===== src/rtl/sdram_port_scheduler.sv =====
// Burst scheduler for the four frame-buffer FIFO ports: picks one eligible port, offers a single
// SDRAM burst command and advances that port's wrapping address pointer when the burst completes.
module sdram_port_scheduler #(
  parameter int ADDR_W     = 23,
  parameter int LEN_W      = 8,
  parameter int LVL_W      = 10,
  parameter int FIFO_DEPTH = 512
) (
  input  logic                  i_clk,
  input  logic                  i_rst,
  input  logic [4*ADDR_W-1:0]   i_base,
  input  logic [4*ADDR_W-1:0]   i_max,
  input  logic [4*LEN_W-1:0]    i_len,
  input  logic [3:0]            i_load,
  input  logic [4*LVL_W-1:0]    i_level,
  output logic                  o_cmd_valid,
  output logic                  o_cmd_write,
  output logic [1:0]            o_cmd_port,
  output logic [ADDR_W-1:0]     o_cmd_addr,
  output logic [LEN_W-1:0]      o_cmd_len,
  input  logic                  i_cmd_ready,
  input  logic                  i_cmd_done,
  output logic                  o_busy
);

  typedef enum logic [1:0] {StIdle, StIssue, StWait} state_t;

  state_t              r_state, w_state_next;
  logic [ADDR_W-1:0]   r_ptr [4];
  logic                r_tog_wr, r_tog_rd;
  logic [1:0]          r_port;
  logic [ADDR_W-1:0]   r_addr;
  logic [LEN_W-1:0]    r_len;
  logic                r_write;

  logic [ADDR_W-1:0]   w_base [4];
  logic [ADDR_W-1:0]   w_max [4];
  logic [LEN_W-1:0]    w_len [4];
  logic [3:0]          w_elig;
  logic [1:0]          w_gport;
  logic                w_grant, w_advance;
  logic [ADDR_W:0]     w_next;
  logic [ADDR_W-1:0]   w_adv_ptr;

  for (genvar g = 0; g < 4; g++) begin : g_port
    logic [LVL_W-1:0] w_lvl;
    assign w_base[g] = i_base[g*ADDR_W +: ADDR_W];
    assign w_max[g]  = i_max[g*ADDR_W +: ADDR_W];
    assign w_len[g]  = i_len[g*LEN_W +: LEN_W];
    assign w_lvl     = i_level[g*LVL_W +: LVL_W];
    if (g < 2) begin : g_wr
      assign w_elig[g] = 32'(w_lvl) >= 32'(w_len[g]);
    end else begin : g_rd
      // Read side needs room for a full burst; summing avoids underflow when len > depth.
      assign w_elig[g] = (32'(w_lvl) + 32'(w_len[g])) <= 32'(FIFO_DEPTH);
    end
  end

  // Reads beat writes; inside a class the toggle picks which port wins a tie.
  always_comb begin
    w_gport = 2'd0;
    if (w_elig[2] || w_elig[3]) begin
      if (w_elig[2] && w_elig[3]) w_gport = r_tog_rd ? 2'd3 : 2'd2;
      else                        w_gport = w_elig[3] ? 2'd3 : 2'd2;
    end else if (w_elig[0] && w_elig[1]) begin
      w_gport = r_tog_wr ? 2'd1 : 2'd0;
    end else begin
      w_gport = w_elig[1] ? 2'd1 : 2'd0;
    end
  end

  always_comb begin
    w_state_next = r_state;
    w_grant      = 1'b0;
    w_advance    = 1'b0;
    unique case (r_state)
      StIdle: begin
        if (|w_elig) begin
          w_grant      = 1'b1;
          w_state_next = StIssue;
        end
      end
      StIssue: begin
        if (i_cmd_ready) begin
          if (i_cmd_done) begin
            w_advance    = 1'b1;
            w_state_next = StIdle;
          end else begin
            w_state_next = StWait;
          end
        end
      end
      StWait: begin
        if (i_cmd_done) begin
          w_advance    = 1'b1;
          w_state_next = StIdle;
        end
      end
      default: w_state_next = StIdle;
    endcase
  end

  always_comb begin
    w_next    = {1'b0, r_ptr[r_port]} + (ADDR_W+1)'(r_len);
    w_adv_ptr = (w_next >= {1'b0, w_max[r_port]}) ? w_base[r_port] : w_next[ADDR_W-1:0];
  end

  always_ff @(posedge i_clk) begin
    if (i_rst) r_state <= StIdle;
    else       r_state <= w_state_next;
  end

  always_ff @(posedge i_clk) begin
    if (i_rst) begin
      r_tog_wr <= 1'b0;
      r_tog_rd <= 1'b0;
      r_port   <= '0;
      r_addr   <= '0;
      r_len    <= '0;
      r_write  <= 1'b0;
      for (int p = 0; p < 4; p++) r_ptr[p] <= w_base[p];
    end else begin
      if (w_grant) begin
        r_port  <= w_gport;
        r_addr  <= r_ptr[w_gport];
        r_len   <= w_len[w_gport];
        r_write <= ~w_gport[1];
        if (w_gport[1]) r_tog_rd <= ~w_gport[0];
        else            r_tog_wr <= ~w_gport[0];
      end
      // A reload overrides a same-cycle completion advance on that port.
      for (int p = 0; p < 4; p++) begin
        if (i_load[p])                          r_ptr[p] <= w_base[p];
        else if (w_advance && r_port == 2'(p))  r_ptr[p] <= w_adv_ptr;
      end
    end
  end

  assign o_cmd_valid = (r_state == StIssue);
  assign o_busy      = (r_state != StIdle);
  assign o_cmd_write = r_write;
  assign o_cmd_port  = r_port;
  assign o_cmd_addr  = r_addr;
  assign o_cmd_len   = r_len;

endmodule


===== config.mk =====
export PLATFORM = asap7
export DESIGN_NAME = sdram_port_scheduler
export DESIGN_NICKNAME = d
export VERILOG_FILES = /design/src/rtl/sdram_port_scheduler.sv
export SDC_FILE = /design/constraint.sdc
export NUM_CORES = 1
export LEC_CHECK = 0
export ABC_AREA = 1
export BUFFER_PORTS_ARGS = -buffer_cell BUFx4_ASAP7_75t_R
export CAP_MARGIN = 5
export CORE_UTILIZATION = 52
export CORNER = BC
export CTS_CLUSTER_DIAMETER = 10
export DETAILED_ROUTE_END_ITERATION = 10
export GPL_ROUTABILITY_DRIVEN = 0
export GPL_TIMING_DRIVEN = 0
export PLACE_DENSITY = 0.83
export SYNTH_ARGS = -nofsm -noshare
export SYNTH_HDL_FRONTEND = slang
export SYNTH_SLANG_ARGS = --single-unit

===== constraint.sdc =====
# times in ps, capacitances in fF
create_clock -name i_clk -period 520 [get_ports i_clk]
set_clock_uncertainty 20 [all_clocks]
set_input_delay 104 -clock i_clk [delete_from_list [all_inputs] [get_ports i_clk]]
set_output_delay 104 -clock i_clk [all_outputs]
set_load 2 [all_outputs]

; Yosys cells after proc, flatten, opt, wreduce, memory -nomap -nowiden
; Memory sizes are Yosys's and may differ from the RTL's. A register that Yosys moved wholly into a read port is not among the register bits.
; Cells that the tools add are included.
[totals]
ff_bits = 15
ramBits = 92
input_bits = 264
output_inout_bits = 36
wordCells = 118
n_memories = 1
[memory_table]
columns = name, depth, width, read_ports, rd_ports_with_merged_regs, wr, line_no
row1 = r_ptr, 4, 23, 2, 2, 4, 29  ; logic [ADDR_W-1:0] r_ptr [4];
[classes]
add_sub_neg = 3
order_cmp = 7
n_eq_ne = 8
n_mux = 67
bitwise_logic = 12
reduce_logical = 14
[op_table]
columns = operator, count
row1 = 23-bit two-way mux, 13
row2 = 23-bit binary-select mux with 2-bit select, 2
row3 = 1-bit two-way mux, 40
row4 = 23-bit by 8-bit adder with 24-bit output, 1
row5 = 24-bit by 23-bit greater-or-equal comparator with 1-bit output, 1
row6 = 10-bit by 8-bit adder with 11-bit output, 2
row7 = "11-bit by 10-bit less-or-equal comparator with 1-bit output, second input constant", 2
row8 = 10-bit by 8-bit greater-or-equal comparator with 1-bit output, 2
row9 = 8-bit binary-select mux with 2-bit select, 1
row10 = 8-bit two-way mux, 2
row11 = 2-bit two-way mux, 7
row12 = 1-bit OR, 8
row13 = "2-bit equality test, second input constant", 3
row14 = "3-bit greater-or-equal comparator, second input constant", 2
row15 = 1-bit logical AND, 6
row16 = 2-bit NOT with 3-bit output, 2
row17 = 2-bit one-hot mux with 3 select lines, 1
row18 = "2-bit by 1-bit equality test with 1-bit output, second input constant", 2
row19 = 2-bit logical NOT, 2
row20 = "2-bit != test, second input constant", 2
row21 = 2-bit AND reduction, 2
row22 = 4-bit OR reduction, 1
row23 = 3-bit AND reduction, 1
row24 = "2-bit by 1-bit != test with 1-bit output, second input constant", 1
row25 = 4 further kinds, 5

; Depth between registers and ports, before layout
[depth]
word_depth = 9
depth_mapped = 26
ltp_nobuf = 23

; Worst setup path after synthesis
; No wires, ideal clock.
[synth_path]
kind = input port to flip-flop
startpoint = input i_level[31]
endpoint = register r_addr[0] (netlist: o_cmd_addr[0]), read port of r_ptr
setup_ps = 11.6
arrival_time_ps = 498.0
setup_slack_ps = -9.6
cell_stages = 22
n_path_buf = 1
path_cell_list = XOR2x2 AND3x1 AOI21x1 FAx1 INVx1 FAx1 OA21x2 OA22x2 FAx1 INVx1 FAx1 AND5x1 AND3x1 AO22x1 INVx1 AOI21x1 AOI21x1 INVx1 BUFx2 NAND2x1 NAND2x1 AOI21x1
[synth_via]
elab_chain_len = 5
elab_cells_between_ends = 10
[synth_rtl]
columns = element, line_no
row1 = "start, declared", 15  ; input logic [4*LVL_W-1:0] i_level,
row2 = 10-bit by 8-bit adder with 11-bit output (*), 55  ; assign w_elig[g] = (32'(w_lvl) + 32'(w_len[g])) <= 32'(FIFO_DEPTH);
row3 = 11-bit by 10-bit less-or-equal comparator with 1-bit output (*), 55
row4 = "4-bit OR reduction, or another cell as far along", 78  ; if (|w_elig) begin
row5 = "1-bit two-way mux, on equally long branches", "78, 63"
row6 = 1-bit two-way mux or 2-bit two-way mux (tied branches), "76, 62"
row7 = "end, declared", 32  ; logic [ADDR_W-1:0] r_addr;
; Every way passes the cells marked *; elsewhere a longest branch is shown, timed or not.
; A chain may end at the register's enable or synchronous reset.

; Worst setup path after layout
[layout_path]
startpoint = input i_len[25]
endpoint = register r_addr[14] (netlist: o_cmd_addr[14]), read port of r_ptr
[layout_via]
elab_chain_len = 5
elab_cells_between_ends = 10
[layout_rtl]
columns = element, line_no
row1 = "start, declared", 13  ; input logic [4*LEN_W-1:0] i_len,
row2 = 10-bit by 8-bit adder with 11-bit output (*), 55
row3 = 11-bit by 10-bit less-or-equal comparator with 1-bit output (*), 55
row4 = "4-bit OR reduction, or another cell as far along", 78
row5 = "1-bit two-way mux, on equally long branches", "78, 63"
row6 = 1-bit two-way mux or 2-bit two-way mux (tied branches), "76, 62"
; Marked as above.

==> run summary <==
die area: 458.5 um^2
crit start category: input port
first-pass GRT wire length: 8.979 mm
Tcrit/Tclk final: 0.9801
Detailed Routing Iterations Pass 1: 4
worst-margin pin slew: 82.55 ps
CTS Buf Count: 17
outcome: completed
setup violators final: 0
Area Growth Syn to Fin: 21.44%
fin area: 238.0 um^2
LEAKAGE: 136.1 nW
critical path type: in -> reg
DP Wirelength: 4.967 mm
CP required: 551 ps
crit-path cells: BUFx4 -> XOR2x2 -> AND3x1 -> AOI21x1 -> FAx1 -> INVx1 -> FAx1 -> OA21x2 -> OA22x2 -> FAx1 -> INVx1 -> FAx1 -> AND5x1 -> AND3x1 -> AO22x1 -> NOR2x2 -> NAND2x1 -> AND2x2 -> INVx1 -> BUFx2 -> AO21x1 -> AOI21x1
worst path arrival time: 541 ps
Slew headroom: 0.7420
Worst path slowest cell: BUFx2
Post-DP Area: 231.0 um^2
H-tree Lvls: 4
IO Pins: 300
First DRT Iteration DRCs: 356
Tmin final: 509.6 ps
Fmax: 1962 MHz
register area share after synthesis: 0.1964
Clock Path Buffers: 2
Hold Slack: 26.00 ps
Post-Syn Area: 196.0 um^2
wire length per cell: 2.835 um
CP max FO: 10
Die Wd: 21.41 um
most frequent cells in the layout: BUFx4 (300), INVx1 (277), OAI21x1 (207), NAND2x1 (166), AOI21x1 (158)
starting density of the core: 0.5273
# port buffers: 299
Most Frequent Cell on Critical Path: FAx1
ys flop type: DFFHQNx1
Max IR drop VDD: 3.334 mV
Cells after DPL: 2127
vias: 17.61k
final non-filler cell total: 2176
synth top area cells: DFFHQNx1 (20%), OAI21x1 (12%), AOI21x1 (9.4%)
FP Rows: 71
CP Capture Type: register
Sum Neg Setup Slack: 0 ps
core area: 371.6 um^2
syn_nets: 1959
pin count of the biggest net entering global routing: 20
Post-Route WL: 6.170 mm
total grt overflow: 0
Max Slew Vio Count: 0
largest area contributor in the netlist: DFFHQNx1
ANT cells: 0
CTS sink cnt: 132
Async S/R FF share, synth: 0
total track usage: 0.1599
CP peak stage delay: 35 ps
clock latency on the worst-skew pair: 65 ps
vias in the first global route: 16.30k
nets: 2295
Syn. warnings: 1
Fin. Hold Viols: 0
Power Dens Cells: 9032 nW/um^2
register bit count reported by yosys: 132
final core occ: 0.6404
most common cell after layout, fill and taps aside: BUFx4
drc violations: 0
layout cell share with drive strength beyond 1: 0.2871
min-delay worst type: reg -> reg
share of the synthesized area in the top cell type: 0.1964
Mapped Cells: 1686
Avg Cell Area, Syn: 0.1162 um^2
fillers: 1927
synth unique cells: 40
Post-DRT Antenna Nets: 0
CTS tree: built
maxcap violations: 0
Root Buffer: BUFx4
Die Y: 21.41 um
vias per inst: 8.091
Clk pin slew, worst setup/hold paths: 11 ps
power breakdown:
part,internal (W),switching (W)
combinational,0.000477,0.000792
sequential,0.000436,0.0000408
clock,0.000243,0.000161
total,0.00116,0.000993
what timing repair did:
item | 4_1_cts | 5_1_grt
endpoints found under the setup margin | 80 | 110
resized for setup | 6 | 8
endpoints found under the hold margin | 0 | 0
setup buffers | 7 | 14
hold buffers | 0 | 0
pin swaps | 11 | 9
cloned | 0 | 0
kinds of logic after synthesis:
family          share of synthesized area
fa+ha+maj                         0.01339
compound gates                     0.4473
flops                              0.1964
buf+inv                            0.1056
simple gates                       0.2152
xor+xnor                          0.02210
per-layer routing:
metal / wire length (um) / vias up / GRT usage
M1: - / 6395 / -
M7: 14 / - / 0.003073
M2: 1889 / 9274 / 0.3378
M6: 1 / 5 / 0
M5: 255 / 11 / 0.04408
M3: 2961 / 1634 / 0.3285
M4: 1048 / 286 / 0.06581
Yosys cell counts (2+ instances only):
cell type	number
DFFHQNx1	132
OR2x2	4
NAND3x1	37
NAND2x1	168
FAx1	9
OA22x2	11
AOI221x1	27
BUFx4f	4
INVx3	2
XNOR2x2	10
AO221x1	18
AO22x1	51
OAI22x1	9
NOR3x1	10
MAJx2	6
AND3x1	9
BUFx6f	5
BUFx2	81
AOI21x1	158
OA21x2	31
AO21x1	76
BUFx3	10
AND2x2	21
XOR2x2	17
AOI211x1	12
INVx1	278
AOI22x1	105
OAI21x1	207
NOR2x1	144
NAND2x2	23
NOR2x2	2
per-stage QoR:
step                      power, W  worst slack (ps)
after global routing      0.002198          -0.02642
after global placement    0.001703            -53.66
final                     0.002149             10.36
after floorplan           0.001476            0.3459
after CTS                 0.002118             3.742
after detailed placement  0.001717            -56.41
final cells by class:
type / instances / area, um^2 / area share
flip-flops and latches: 132 / 38.49 / 0.1617
well taps: 142 / 4.141 / 0.01740
inverters: 282 / 12.48 / 0.05244
clock buffers: 29 / 4.739 / 0.01991
repair buffers: 320 / 32.47 / 0.1364
clock inverters: 2 / 0.1458 / 0.0006126
plain buffers: 98 / 8.573 / 0.03602
multi-input cells: 1171 / 137.0 / 0.5754
final timing paths:
| path | slack (ps) | to | from | cells past startpoint |
|---|---|---|---|---|
| max | 10 | o_cmd_addr[14] | i_len[25] | 22 |
| max reg2reg | 11 | r_ptr[1][6] | register | 23 |
| min | 26 | o_cmd_addr[9] | o_cmd_addr[9] | 2 |
| min reg2reg | 26 | o_cmd_addr[9] | o_cmd_addr[9] | 2 |
state kept, by name (all words and copies together) (netlist names), named ones only:
name and count:
o_cmd_addr 23, o_cmd_port 2, r_tog_rd 1, r_ptr 92
o_cmd_len 8, r_tog_wr 1, o_cmd_write 1, r_state 2
worst max-delay path, delay by kind of cell:
family | cells | cell delay (ps)
XOR/XNOR | 1 | 26
adder cells (fa/ha/maj) | 4 | 77
AO/OA/AOI/OAI | 6 | 105
AND/OR/NAND/NOR | 6 | 123
buffers and inverters | 5 | 99
No activity file was read; power rests on OpenSTA's default activity.
